File: src/rtl/ncl_addsub_seq_pkg.sv
// Shared dual-rail (NCL) definitions for the sequential add/subtract block:
// digit codes, mode encodings, controller states and the DATA predicate.
package ncl_pkg;

  localparam logic [1:0] NCL_NULL    = 2'b00;
  localparam logic [1:0] NCL_DATA0   = 2'b01;
  localparam logic [1:0] NCL_DATA1   = 2'b10;
  localparam logic [1:0] NCL_ILLEGAL = 2'b11;

  localparam logic [1:0] OP_ADD = NCL_DATA0;
  localparam logic [1:0] OP_SUB = NCL_DATA1;

  typedef enum logic [1:0] {
    ST_IDLE = 2'd0,
    ST_CALC = 2'd1,
    ST_DONE = 2'd2
  } state_t;

  function automatic logic is_data(input logic [1:0] d);
    return (d == NCL_DATA0) || (d == NCL_DATA1);
  endfunction

endpackage

File: src/rtl/ncl_addsub_seq_if.sv
// Operand/result bus of ncl_addsub_seq: dual-rail data plus the two
// valid/ready handshakes and the rejection pulse.
interface ncl_addsub_seq_if #(
  parameter int WIDTH = 8
);
  logic [2*WIDTH-1:0] A;
  logic [2*WIDTH-1:0] B;
  logic [1:0]         Cin;
  logic [1:0]         Op;
  logic               in_valid;
  logic               in_ready;
  logic [2*WIDTH-1:0] S;
  logic [1:0]         Cout;
  logic [1:0]         Overflow;
  logic               out_valid;
  logic               out_ready;
  logic               err;

  modport slave (
    input  A, B, Cin, Op, in_valid, out_ready,
    output in_ready, S, Cout, Overflow, out_valid, err
  );

  modport master (
    output A, B, Cin, Op, in_valid, out_ready,
    input  in_ready, S, Cout, Overflow, out_valid, err
  );
endinterface

File: src/rtl/ncl_addsub_seq_digit_add.sv
// Combinational dual-rail full adder for one digit; any non-DATA input
// keeps both outputs NULL.
module ncl_digit_add
  import ncl_pkg::*;
(
  input  logic [1:0] a,
  input  logic [1:0] b,
  input  logic [1:0] cin,
  output logic [1:0] s,
  output logic [1:0] cout
);
  logic w_valid;
  logic w_sum;
  logic w_maj;

  assign w_valid = is_data(a) && is_data(b) && is_data(cin);
  assign w_sum   = a[1] ^ b[1] ^ cin[1];
  assign w_maj   = (a[1] & b[1]) | (a[1] & cin[1]) | (b[1] & cin[1]);

  assign s    = w_valid ? {w_sum, ~w_sum} : NCL_NULL;
  assign cout = w_valid ? {w_maj, ~w_maj} : NCL_NULL;
endmodule

File: src/rtl/ncl_addsub_seq.sv
// Sequential dual-rail adder/subtractor: DPC digits per clock, LSB first.
//   state | meaning
//   IDLE  | ready for operands; illegal operand sets pulse err
//   CALC  | resolving DPC digits per cycle, carry held in r_carry
//   DONE  | result presented until out_ready
module ncl_addsub_seq
  import ncl_pkg::*;
#(
  parameter int WIDTH = 8,
  parameter int DPC   = 1
) (
  input  logic            clk,
  input  logic            rst_n,
  ncl_addsub_seq_if.slave bus
);
  localparam int NGRP = WIDTH / DPC;
  localparam int IDXW = (NGRP > 1) ? $clog2(NGRP) : 1;
  localparam int GW   = 2 * DPC;

  if ((WIDTH % DPC) != 0) begin : g_bad_dpc
    $error("ncl_addsub_seq: WIDTH must be a multiple of DPC");
  end

  state_t              r_state, w_next;
  logic [2*WIDTH-1:0]  r_a, r_b, r_s, w_b_inv, w_s_next;
  logic [1:0]          r_carry, r_cout, r_ovf;
  logic [IDXW-1:0]     r_idx;
  logic                r_err;
  logic [WIDTH-1:0]    w_a_ok, w_b_ok;
  logic                w_legal, w_accept, w_reject, w_last;
  logic [DPC:0][1:0]   w_c;
  logic [GW-1:0]       w_sgrp;

  for (genvar gi = 0; gi < WIDTH; gi++) begin : g_digit_chk
    assign w_a_ok[gi] = is_data(bus.A[2*gi+1:2*gi]);
    assign w_b_ok[gi] = is_data(bus.B[2*gi+1:2*gi]);
    // Dual-rail inversion is just a rail swap.
    assign w_b_inv[2*gi+1:2*gi] = {bus.B[2*gi], bus.B[2*gi+1]};
  end

  assign w_legal  = (&w_a_ok) && (&w_b_ok) && is_data(bus.Cin) && is_data(bus.Op);
  assign w_accept = (r_state == ST_IDLE) && bus.in_valid && w_legal;
  assign w_reject = (r_state == ST_IDLE) && bus.in_valid && !w_legal;
  assign w_last   = (r_idx == IDXW'(NGRP - 1));

  assign w_c[0] = r_carry;
  for (genvar k = 0; k < DPC; k++) begin : g_add
    ncl_digit_add u_digit (
      .a    (r_a[2*k+1:2*k]),
      .b    (r_b[2*k+1:2*k]),
      .cin  (w_c[k]),
      .s    (w_sgrp[2*k+1:2*k]),
      .cout (w_c[k+1])
    );
  end

  // Result digits enter at the top and shift down, so after NGRP cycles
  // the first (LSB) group sits at the bottom.
  if (NGRP == 1) begin : g_s_one
    assign w_s_next = w_sgrp;
  end else begin : g_s_shift
    assign w_s_next = {w_sgrp, r_s[2*WIDTH-1:GW]};
  end

  always_ff @(posedge clk or negedge rst_n) begin
    if (!rst_n) r_state <= ST_IDLE;
    else        r_state <= w_next;
  end

  always_comb begin
    w_next        = r_state;
    bus.in_ready  = 1'b0;
    bus.out_valid = 1'b0;
    unique case (r_state)
      ST_IDLE: begin
        bus.in_ready = 1'b1;
        if (w_accept) w_next = ST_CALC;
      end
      ST_CALC: if (w_last) w_next = ST_DONE;
      ST_DONE: begin
        bus.out_valid = 1'b1;
        if (bus.out_ready) w_next = ST_IDLE;
      end
      default: w_next = ST_IDLE;
    endcase
  end

  always_ff @(posedge clk or negedge rst_n) begin
    if (!rst_n) begin
      r_a     <= '0;
      r_b     <= '0;
      r_s     <= '0;
      r_carry <= NCL_NULL;
      r_cout  <= NCL_NULL;
      r_ovf   <= NCL_NULL;
      r_idx   <= '0;
      r_err   <= 1'b0;
    end else begin
      r_err <= w_reject;
      if (w_accept) begin
        r_a     <= bus.A;
        r_b     <= (bus.Op == OP_SUB) ? w_b_inv : bus.B;
        r_carry <= bus.Cin;
        r_s     <= '0;
        r_idx   <= '0;
      end else if (r_state == ST_CALC) begin
        r_a     <= r_a >> GW;
        r_b     <= r_b >> GW;
        r_carry <= w_c[DPC];
        r_s     <= w_s_next;
        r_idx   <= w_last ? '0 : r_idx + IDXW'(1);
        if (w_last) begin
          r_cout <= w_c[DPC];
          r_ovf  <= (w_c[DPC-1][1] ^ w_c[DPC][1]) ? NCL_DATA1 : NCL_DATA0;
        end
      end
    end
  end

  assign bus.S        = (r_state == ST_DONE) ? r_s    : '0;
  assign bus.Cout     = (r_state == ST_DONE) ? r_cout : NCL_NULL;
  assign bus.Overflow = (r_state == ST_DONE) ? r_ovf  : NCL_NULL;
  assign bus.err      = r_err;
endmodule
File: src/flat_wrapper.sv
// flat-port wrapper written by rule: the top's interface ports become plain ports
module ncl_addsub_seq_flat import ncl_pkg::*;
#(
  parameter int WIDTH = 8,
  parameter int DPC   = 1
)
  (clk, rst_n, bus_A, bus_B, bus_Cin, bus_Op, bus_in_valid, bus_out_ready, bus_in_ready, bus_S, bus_Cout, bus_Overflow, bus_out_valid, bus_err);
  ncl_addsub_seq_if #(.WIDTH(WIDTH)) bus_i ();
  input  logic clk;
  input  logic rst_n;
  input wire logic [$bits(bus_i.A)-1:0] bus_A;
  input wire logic [$bits(bus_i.B)-1:0] bus_B;
  input wire logic [$bits(bus_i.Cin)-1:0] bus_Cin;
  input wire logic [$bits(bus_i.Op)-1:0] bus_Op;
  input wire logic [$bits(bus_i.in_valid)-1:0] bus_in_valid;
  input wire logic [$bits(bus_i.out_ready)-1:0] bus_out_ready;
  output wire logic [$bits(bus_i.in_ready)-1:0] bus_in_ready;
  output wire logic [$bits(bus_i.S)-1:0] bus_S;
  output wire logic [$bits(bus_i.Cout)-1:0] bus_Cout;
  output wire logic [$bits(bus_i.Overflow)-1:0] bus_Overflow;
  output wire logic [$bits(bus_i.out_valid)-1:0] bus_out_valid;
  output wire logic [$bits(bus_i.err)-1:0] bus_err;
  assign bus_i.A = bus_A;
  assign bus_i.B = bus_B;
  assign bus_i.Cin = bus_Cin;
  assign bus_i.Op = bus_Op;
  assign bus_i.in_valid = bus_in_valid;
  assign bus_i.out_ready = bus_out_ready;
  assign bus_in_ready = bus_i.in_ready;
  assign bus_S = bus_i.S;
  assign bus_Cout = bus_i.Cout;
  assign bus_Overflow = bus_i.Overflow;
  assign bus_out_valid = bus_i.out_valid;
  assign bus_err = bus_i.err;
  ncl_addsub_seq #(.WIDTH(WIDTH), .DPC(DPC)) u_core (.clk(clk), .rst_n(rst_n), .bus(bus_i));
endmodule
File: config.mk
export PLATFORM = asap7
export DESIGN_NAME = ncl_addsub_seq_flat
export DESIGN_NICKNAME = d
export VERILOG_FILES = /design/src/rtl/ncl_addsub_seq_pkg.sv /design/src/rtl/ncl_addsub_seq_if.sv /design/src/rtl/ncl_addsub_seq_digit_add.sv /design/src/rtl/ncl_addsub_seq.sv /design/src/flat_wrapper.sv
export SDC_FILE = /design/constraint.sdc
export NUM_CORES = 1
export LEC_CHECK = 0
export BUFFER_PORTS_ARGS = -buffer_cell BUFx2_ASAP7_75t_R
export CORE_UTILIZATION = 41
export CORNER = TC
export CTS_CLUSTER_SIZE = 30
export DETAILED_ROUTE_END_ITERATION = 10
export PLACE_DENSITY = 0.6
export SLEW_MARGIN = 5
export SYNTH_ARGS = -nofsm -noshare
export SYNTH_HDL_FRONTEND = slang
export SYNTH_SLANG_ARGS = --single-unit
File: constraint.sdc
# times in ps, capacitances in fF
create_clock -name clk -period 330 [get_ports clk]
set_clock_uncertainty 20 [all_clocks]
set_input_delay 16.5 -clock clk [delete_from_list [all_inputs] [get_ports clk]]
set_output_delay 16.5 -clock clk [all_outputs]
set_load 0.5 [all_outputs]
==> out/results.ini, run 1 <==
[run_status]
status=finished, final reports clean

[logic_synthesis]
netlist.area_leader.share=0.4380
synth_area_leaders=DFFASRHQNx1 44%, AND3x1 9.8%, AO21x1 7.4%
ys_warn_count=1
synth_seq_cells=60
synthCells=368
synth.most_common_cell=DFFASRHQNx1
syn_area_sq_um=51.93
ys_types=27
ys_seq_area_frac=0.4380
async_flop_share=1.000
yosysTopAreaCell=DFFASRHQNx1
ys_top_cells_by_count=60 x DFFASRHQNx1, 58 x AND3x1, 44 x AO21x1, 43 x INVx1, 23 x NOR2x1
syn_area_per_cell_sq_um=0.1411
ys.flop_type=DFFASRHQNx1

[clock_network]
cts.sinks=60
cts.path.max_buffers=2
clockRootBuffer=BUFx4
h-tree-depth=3
clk_latency_ps=61
cts_tree=built
path_clk_slew_ps=19
cts_buffers=9

[timing]
fmax_mhz=3205
setup_viol=0
slew_violations=0
tns_ps=0
hold_ws_ps=0.9885
tightest_slew_ps=193.2
rsz0062_at_grt=false
setup_ws_ps=18.02
relSlewSlack=0.3962
period_share=0.9454
hold_viol_final=0
min_period_ps=312.0

[setup_path]
critical_path_required_ps=294
worst-path-buf-inv=4
cp_top_family=buffers and inverters
worstPathArrival_ps=275
critPathSlowestCell=DFFASRHQNx1
cp-start-kind=flip-flop
crit_fanout=31
worst-setup-path-type=flip-flop to output port
cp.depth=6
reg2reg_depth=6
end_kind=output port
slowest_delay_ps=65
worstPathCellList=BUFx10 > INVx1 > BUFx4f > NAND2x2 > NOR2x1 > BUFx2

[grt]
use_m4=0.03216
m3_usage=0.1579
grt_max_degree=61
overflow=0
grt_pass1_vias=3819
m2_usage=0.1943
busiest_layer=M2
grt_first_pass_wirelength_mm=1.880
grt_usage=0.08233

[routing]
remaining_drc_errors=0
dr.pass1.iters=4
final_antenna_net_count=0
viasPerCell=6.455
wl_mm=1.158
wl_per_cell_microns=1.841
drtIter0Drc=156
routed-via-count=4060

[pwr]
power.share.clock=0.428
seq_power_share=0.393
cellPowerDensity_mw_per_mm2=4786
p_sw_frac=0.3109
ir_drop_uv=2812
intPower_w=0.0002191
combPwrFrac=0.178
cellLeakagePower_nw=53.68
power.switching_w=0.00009887

[die]
die-area_sq_um=175.7
core_area_sq_um=123.7
ios=63
num_rows=41
die_w_microns=13.25
die_y_microns=13.25
initial_core_util=0.4197

[final_layout]
n_antenna_cell=0
area_growth_pct=27.93
stdcell_area_sq_um=66.44
post_layout_nonfiller_instances=629
drive_gt1_frac=0.4004
layout.nets=587

[place]
post-place-ws_ps=23.03
globalplace.congestion=0.5297
dp_cells=559
postPlaceCellArea_sq_um=60.70
placement.io_buffers=62
hpwl_microns=796.3

[worst_hold_path]
hold_path.class=input pin to flip-flop
whs_path_depth=4

[flow_run]
cap_violations=0

==> layout make-up <==
cell class	instances	area, sq um
Fill cell	709	57.30
Clock buffer	12	1.239
Sequential cell	60	22.74
Tap cell	82	2.391
Inverter	43	1.881
Multi-Input combinational cell	239	25.40
Tie cell	60	2.624
Timing Repair Buffer	133	10.16
==> worst register-to-register path, delay by kind of cell, from the launching register on <==
kind / cells / stage delay [ps]
simple gates: 4 / 144
flops: 1 / 65
compound gates: 1 / 43
buf+inv: 1 / 18
==> path summary, 6_finish.rpt <==
kind / from / end / slack (ps)
hold reg to reg: u_core.r_ovf[0] / u_core.r_ovf[0] / 39
setup / recovery: u_core.r_state[1] / bus_S[0] / 18
hold / removal: bus_B[6] / u_core.r_b[7] / 1
setup reg to reg: u_core.r_state[1] / u_core.r_a[0] / 25
max in group asynchronous: rst_n / u_core.r_idx[1] / 233
min in group asynchronous: rst_n / u_core.r_a[13] / 5
==> power by group through the flow <==
stage | Clock [W] | Sequential (W) | Combinational [W]
2_1_floorplan | 0 | 0.000129 | 0.0000276
3_3_place_gp | 0 | 0.000129 | 0.0000456
3_5_place_dp | 0 | 0.000129 | 0.0000458
4_1_cts | 0.000137 | 0.000125 | 0.0000561
5_1_grt | 0.000145 | 0.000125 | 0.0000598
6_report | 0.000136 | 0.000125 | 0.0000567
==> flip-flops by register name (all words and copies together), names as in the netlist <==
register,count
u_core.r_s,16
u_core.r_cout,2
u_core.r_b,16
u_core.r_ovf,2
u_core.r_state,2
u_core.r_carry,2
u_core.bus.err,1
u_core.r_a,16
u_core.r_idx,3
==> per-stage QoR <==
stage | total power [W] | util
2_1_floorplan | 0.0001563 | -
3_3_place_gp | 0.0001744 | 0.4905
3_5_place_dp | 0.0001745 | 0.4905
4_1_cts | 0.0003183 | 0.5336
5_1_grt | 0.0003296 | 0.5369
6_report | 0.0003180 | 0.5369
==> what timing repair did <==
| action | CTS | global route |
|---|---|---|
| pin swaps | 0 | 1 |
| setup buffers | 0 | 1 |
| hold endpoints to repair | 96 | 2 |
| hold buffers | 55 | 2 |
| endpoints found under the setup margin | 6 | 8 |
| gates cloned | 0 | 0 |
| gates resized for setup | 3 | 4 |
==> routing by layer <==
metal	routed length (microns)	vias up	share of wire
M7	0	-	0
M6	0	0	0
M5	25	0	0.022
M4	113	29	0.098
M3	569	229	0.49
M2	450	2244	0.39
M1	-	1558	-
==> placed cells by master, fill, tap and decap left out, types with 2 or more instances in the layout <==
| cell type | count |
|---|---|
| BUFx2 | 121 |
| DFFASRHQNx1 | 60 |
| TIEHIx1 | 60 |
| AND3x1 | 58 |
| AO21x1 | 44 |
| INVx1 | 43 |
| NOR2x1 | 23 |
| AO221x2 | 18 |
| OA211x2 | 15 |
| XNOR2x2 | 13 |
| NAND2x1 | 12 |
| BUFx3 | 10 |
| XOR2x2 | 9 |
| OA21x2 | 9 |
| AOI21x1 | 9 |
| BUFx4 | 9 |
| AND2x2 | 6 |
| OR3x1 | 6 |
| OR4x1 | 4 |
| OAI21x1 | 3 |
| AND4x2 | 2 |
| BUFx6f | 2 |
==> cell families after synthesis <==
logic type               Yosys count  share of synthesized area
AND/OR/NAND/NOR                  116                     0.2007
buffers and inverters             68                    0.07440
AO/OA/AOI/OAI                     99                     0.2108
flip-flops                        60                     0.4380
other                              1                  0.0008422
adder cells (fa/ha/maj)            1                   0.003930
XOR/XNOR                          23                    0.07131
(Power assumes the default switching activity.)
==> run 2: changes to the inputs <==
SETUP_SLACK_MARGIN = 30.0   (was default)
==> run 2 against run 1 <==
  * Wire length is 1.8% higher
  * Via count is 0.71% higher
  * Clock power hardly changed
  * Flip-flop and latch count stayed put
  * Cell area is 0.86% higher
  * Sequential share of layout area is 0.29 points lower
  * Largest cell class unchanged
  * Largest power group unchanged
  * Highest routed layer unchanged
==> out/results.ini, run 2 (synthesis gave the netlist of run 1 again) <==
[final_layout]
reg_top3=u_core.r_a (16), u_core.r_b (16), u_core.r_s (16)
final_cell_mix=122 x BUFx2, 60 x DFFASRHQNx1, 60 x TIEHIx1
n_antenna_cell=0  ; unchanged
area_growth_pct=29.03
utilization=0.5415  ; +0.004595
layout_commonest_cell=BUFx2
layout.nets=592  ; +0.85%
stdcell_area_sq_um=67.01  ; +0.86%
drive_gt1_frac=0.4076  ; +0.007243
filler_cell_count=705  ; -0.56%

[clock_network]
cts_tree=built
h-tree-depth=3  ; unchanged
cts.sinks=60  ; unchanged
path_clk_slew_ps=19  ; about the same
clockRootBuffer=BUFx4
cts_buffers=9  ; unchanged
clk_latency_ps=61  ; about the same
cts.path.max_buffers=2  ; unchanged

[setup_path]
end_kind=flip-flop
regToRegEndpoint=u_core.r_idx[0]
slowest_delay_ps=61  ; -3 ps
cp_top_family=buffers and inverters
cpMostUsedCell=AND2x2
cp-startpoint=u_core.r_state[0]
critical_path_required_ps=354  ; +60 ps
worst-setup-path-type=flip-flop to flip-flop
crit_fanout=29  ; -6.5%
critPathSlowestCell=DFFASRHQNx1
r2r_setup_slack_ps=34  ; +9 ps
worst-path-buf-inv=3  ; -1
cp-start-kind=flip-flop
reg2reg_from=u_core.r_state[0]
worstPathCellList=BUFx3 > INVx1 > BUFx6f > AND2x2 > XNOR2x2 > AND2x2
reg2reg_depth=6  ; unchanged
worstPathArrival_ps=320  ; +44 ps

[worst_hold_path]
worstHoldEndpoint=u_core.r_b[7]
hold_path.class=input pin to flip-flop
whs_path_depth=4  ; unchanged
min-delay-start=bus_B[6]

[routing]
wl_mm=1.179  ; +1.8%
routed-via-count=4089  ; +0.71%
remaining_drc_errors=0  ; unchanged
wl_per_cell_microns=1.860  ; +1.0%
drtIter0Drc=146  ; -6.4%
m3_length_microns=575  ; +1.1%
wl_m4_microns=121  ; +7.1%
dr.pass1.iters=4  ; unchanged
wl_m2_microns=455  ; +1.1%
viasPerCell=6.450  ; about the same
final_antenna_net_count=0  ; unchanged

[pwr]
ir_drop_uv=2772  ; -1.4%
power_w=0.0003182  ; about the same
power.share.clock=0.427  ; about the same
combPwrFrac=0.180  ; +0.002
intPower_w=0.0002194  ; +0.14%
cellPowerDensity_mw_per_mm2=4748  ; -0.79%
p_sw_frac=0.3103  ; -0.0005980
cellLeakagePower_nw=54.95  ; +2.4%
seq_power_share=0.393  ; about the same
power.switching_w=0.00009874  ; -0.14%

[die]
num_rows=41  ; unchanged
die_y_microns=13.25  ; unchanged
die_w_microns=13.25  ; unchanged
die-area_sq_um=175.7  ; unchanged
initial_core_util=0.4197  ; unchanged
core_area_sq_um=123.7  ; unchanged
ios=63  ; unchanged

[timing]
rsz0062_at_grt=true
setup_viol=0  ; unchanged
tightest_slew_ps=194.6  ; +1.357 ps
tns_ps=0  ; unchanged
hold_ws_ps=0.7976  ; -0.1909 ps
hold_viol_final=0  ; unchanged
period_share=0.8978  ; -0.04761
relSlewSlack=0.3919  ; -0.004240
min_period_ps=296.3  ; -15.71 ps
fmax_mhz=3375  ; +5.3%
slew_violations=0  ; unchanged

[grt]
grt_first_pass_wirelength_mm=1.871  ; -0.48%
grt_pass1_vias=3811  ; -0.21%
grt_usage=0.08205  ; -0.0002810
overflow=0  ; unchanged
grt_max_degree=61  ; unchanged

[place]
placement.io_buffers=62  ; unchanged
postPlaceCellArea_sq_um=60.70  ; unchanged
globalplace.congestion=0.5297  ; unchanged
hpwl_microns=796.3  ; unchanged

[flow_run]
cap_violations=0  ; unchanged

[run_status]
status=finished, final reports clean

-- run 2: how the worst max path moves through the flow --
| stage | endpoint | slack (ps) | cells past startpoint |
|---|---|---|---|
| 4_1_cts | bus_S[0] | 16 | 6 |
| 6_report | u_core.r_idx[0] | 34 | 6 |
| 3_3_place_gp | u_core.r_a[0] | 26 | 5 |
| 2_1_floorplan | u_core.r_b[5] | 40 | 6 |
| 5_1_grt | u_core.r_b[10] | 24 | 7 |
| 3_5_place_dp | u_core.r_carry[1] | 23 | 6 |
-- run 2: what timing repair did --
item | CTS | global route
pin swaps | 1 | 1
setup buffers | 1 | 2
hold endpoints to repair | 96 | 2
gates resized for setup | 7 | 6
hold buffers | 55 | 2
gates cloned | 0 | 3
endpoints found under the setup margin | 41 | 39
-- run 2: metal layers --
layer  GRT usage  part of all wire  up-vias
M7             0                 0        -
M3        0.1551              0.49      239
M2        0.1962              0.39     2254
M1             -                 -     1568
M5       0.02145             0.022        0
M6             0                 0        0
M4       0.03216              0.10       28
-- run 2: cell type report --
class | instances | area [sq um] | share of cell area
tie | 60 | 2.624 | 0.03916
tap | 82 | 2.391 | 0.03568
inverter | 43 | 1.895 | 0.02829
sequential | 60 | 22.74 | 0.3394
timing repair buffer | 138 | 10.66 | 0.1591
multi-input combinational | 239 | 25.46 | 0.3799
clock buffer | 12 | 1.239 | 0.01849
-- run 2: metrics by stage --
stage	worst slack (ps)	cells
2_1_floorplan	40.32	427
3_3_place_gp	25.60	559
3_5_place_dp	23.03	559
4_1_cts	15.81	627
5_1_grt	23.69	634
6_report	33.73	634
-- run 2: worst register-to-register path, stage delays in order, from the launching register on --
cell	delay (ps)
DFFASRHQNx1	61
BUFx3	38
INVx1	26
BUFx6f	36
AND2x2	44
XNOR2x2	35
AND2x2	19
-- run 2: power groups by stage --
stage | Combinational, W | Clock, W | Sequential (W)
6_report | 0.0000571 | 0.000136 | 0.000125
3_3_place_gp | 0.0000456 | 0 | 0.000129
3_5_place_dp | 0.0000458 | 0 | 0.000129
4_1_cts | 0.0000565 | 0.000137 | 0.000125
2_1_floorplan | 0.0000276 | 0 | 0.000129
5_1_grt | 0.0000603 | 0.000145 | 0.000125
==> run 3: changes to the inputs <==
clock period = 380 ps   (was 330 ps; I/O delays follow)
==> run 3 against run 2 <==
  * Hold slack better by 1.4 ps
  * Global-route usage down 0.18 points
  * Count of clock-buffer cells in the layout up 1
  * Die area unchanged
  * Final cell count down 1.7%
  * Sequential share of layout area up 0.56 points
  * Utilization down 0.87 points
  * Flip-flop and latch count unchanged
  * Wire length down 4.0%
  * Sequential power down 13%
  * Largest power group unchanged
==> out/results.ini, run 3 (synthesis gave the netlist of run 1 again) <==
[worst_hold_path]
min-delay-start=bus_A[14]
hold_path.class=input pin to flip-flop

[clock_network]
cts_buffers=9  ; unchanged
post-cts-setup-buffers=0  ; -1
cts_tree=built
clk_latency_ps=61  ; about the same
cts.sinks=60  ; unchanged
path_clk_slew_ps=19  ; about the same
clockRootBuffer=BUFx4
h-tree-depth=3  ; unchanged
cts.path.max_buffers=2  ; unchanged

[die]
die_w_microns=13.25  ; unchanged
die_y_microns=13.25  ; unchanged
core_area_sq_um=123.7  ; unchanged
initial_core_util=0.4197  ; unchanged
num_rows=41  ; unchanged
die-area_sq_um=175.7  ; unchanged
ios=63  ; unchanged

[timing]
rsz0062_at_grt=false
slew_violations=0  ; unchanged
fmax_mhz=2963  ; -12%
relSlewSlack=0.3840  ; -0.007939
min_period_ps=337.5  ; +41.21 ps
period_share=0.8881  ; -0.009691
tns_ps=0  ; unchanged
setup_viol=0  ; unchanged
setup_ws_ps=42.52  ; +8.793 ps
hold_viol_final=0  ; unchanged
tightest_slew_ps=197.1  ; +2.540 ps

[routing]
remaining_drc_errors=0  ; unchanged
m3_length_microns=552  ; -4.0%
wl_mm=1.132  ; -4.0%
wl_m4_microns=96  ; -21%
dr.pass1.iters=4  ; unchanged
wl_per_cell_microns=1.817  ; -2.3%
viasPerCell=6.594  ; +2.2%
final_antenna_net_count=0  ; unchanged
wl_m2_microns=452  ; -0.66%
drtIter0Drc=110  ; -25%
routed-via-count=4108  ; +0.46%

[grt]
grt_pass1_vias=3772  ; -1.0%
grt_usage=0.08023  ; -0.001822
grt_first_pass_wirelength_mm=1.828  ; -2.3%
overflow=0  ; unchanged
grt_max_degree=61  ; unchanged

[final_layout]
final_cell_mix=117 x BUFx2, 60 x DFFASRHQNx1, 60 x TIEHIx1
n_antenna_cell=0  ; unchanged
filler_cell_count=690  ; -2.1%
drive_gt1_frac=0.3937  ; -0.01389
layout.nets=579  ; -2.2%
layout_commonest_cell=BUFx2
area_growth_pct=26.95
post_layout_nonfiller_instances=623  ; -1.7%
utilization=0.5328  ; -0.008719
reg_top3=u_core.r_a (16), u_core.r_b (16), u_core.r_s (16)

[setup_path]
worst-setup-path-type=flip-flop to flip-flop
reg2reg_from=u_core.r_state[1]
reg2reg_depth=6  ; unchanged
critical_path_required_ps=403  ; +49 ps
end_kind=flip-flop
worstPathArrival_ps=361  ; +41 ps
cp-start-kind=flip-flop
r2r_setup_slack_ps=43  ; +9 ps
regToRegEndpoint=u_core.r_carry[0]
crit_end=u_core.r_carry[0]
cp-startpoint=u_core.r_state[1]
crit_fanout=25  ; -14%

[pwr]
cellPowerDensity_mw_per_mm2=4472  ; -5.8%
cellLeakagePower_nw=52.35  ; -4.7%
ir_drop_uv=2347  ; -15%

[place]
hpwl_microns=809.4  ; +1.6%
post-place-ws_ps=62.99  ; +39.95 ps
placement.io_buffers=62  ; unchanged
dp_cells=555  ; -0.72%
globalplace.congestion=0.5516  ; +4.1%

[flow_run]
cap_violations=0  ; unchanged

[run_status]
status=finished, final reports clean

[run 3: cell count changes in the layout (fill, tap and decap cells not counted), sizes merged]
cell	before	now
BUF	150	138
INV	43	44
[run 3: worst max-delay path, cell delays in order, from the launching register on]
cell and delay (ps):
DFFASRHQNx1 63, AND2x2 29, AND4x2 37, AND2x2 38
AND2x2 64, AO221x1 43, BUFx2 19
[run 3: per-stage QoR]
step                area, sq um  hold slack [ps]  total power, W
floorplan                 54.51           -22.16       0.0001357
global route              65.93           0.3354       0.0003054
CTS                       65.83           0.7704       0.0002961
global placement          60.29            14.91       0.0001510
finish                    65.93            2.173       0.0002948
detailed placement        60.29            14.80       0.0001510
[run 3: power breakdown]
part            total, W  switching, W  internal [W]
combinational  0.0000485     0.0000233     0.0000252
sequential      0.000109   0.000000455      0.000108
clock           0.000138     0.0000633     0.0000744
total           0.000295     0.0000871      0.000208
[run 3: worst min path at each step]
stage	cells past startpoint	slack [ps]	end
finish	5	2	u_core.r_a[15]
global route	4	0.3	u_core.r_a[1]
CTS	5	0.8	u_core.r_a[15]
detailed placement	2	15	u_core.r_state[1]
global placement	2	15	u_core.r_state[1]
floorplan	0	-22	u_core.bus.err
[run 3: timing repair]
action                                  in CTS  in global routing
hold buffers                                53                  1
endpoints found under the hold margin       96                  1
cloned                                       0                  0
gates resized for setup                      1                  2
endpoints found under the setup margin       6                  6
[run 3: final cells by class]
cell class                 count  area, sq um  share of cell area
multi-input combinational    239        25.34              0.3843
sequential                    60        22.74              0.3450
timing repair buffer         125        9.331              0.1415
tie                           60        2.624             0.03981
tap                           82        2.391             0.03627
inverter                      43        1.881             0.02853
clock buffer                  13        1.545             0.02344
clock inverter                 1      0.07290            0.001106
[run 3: metal layers]
layer	vias up	global-route usage	share of wire
M4	36	0.02743	0.085
M7	-	0	0
M6	0	0	0
M5	0	0.02378	0.027
M3	233	0.1560	0.49
M2	2294	0.1878	0.40
M1	1545	-	-
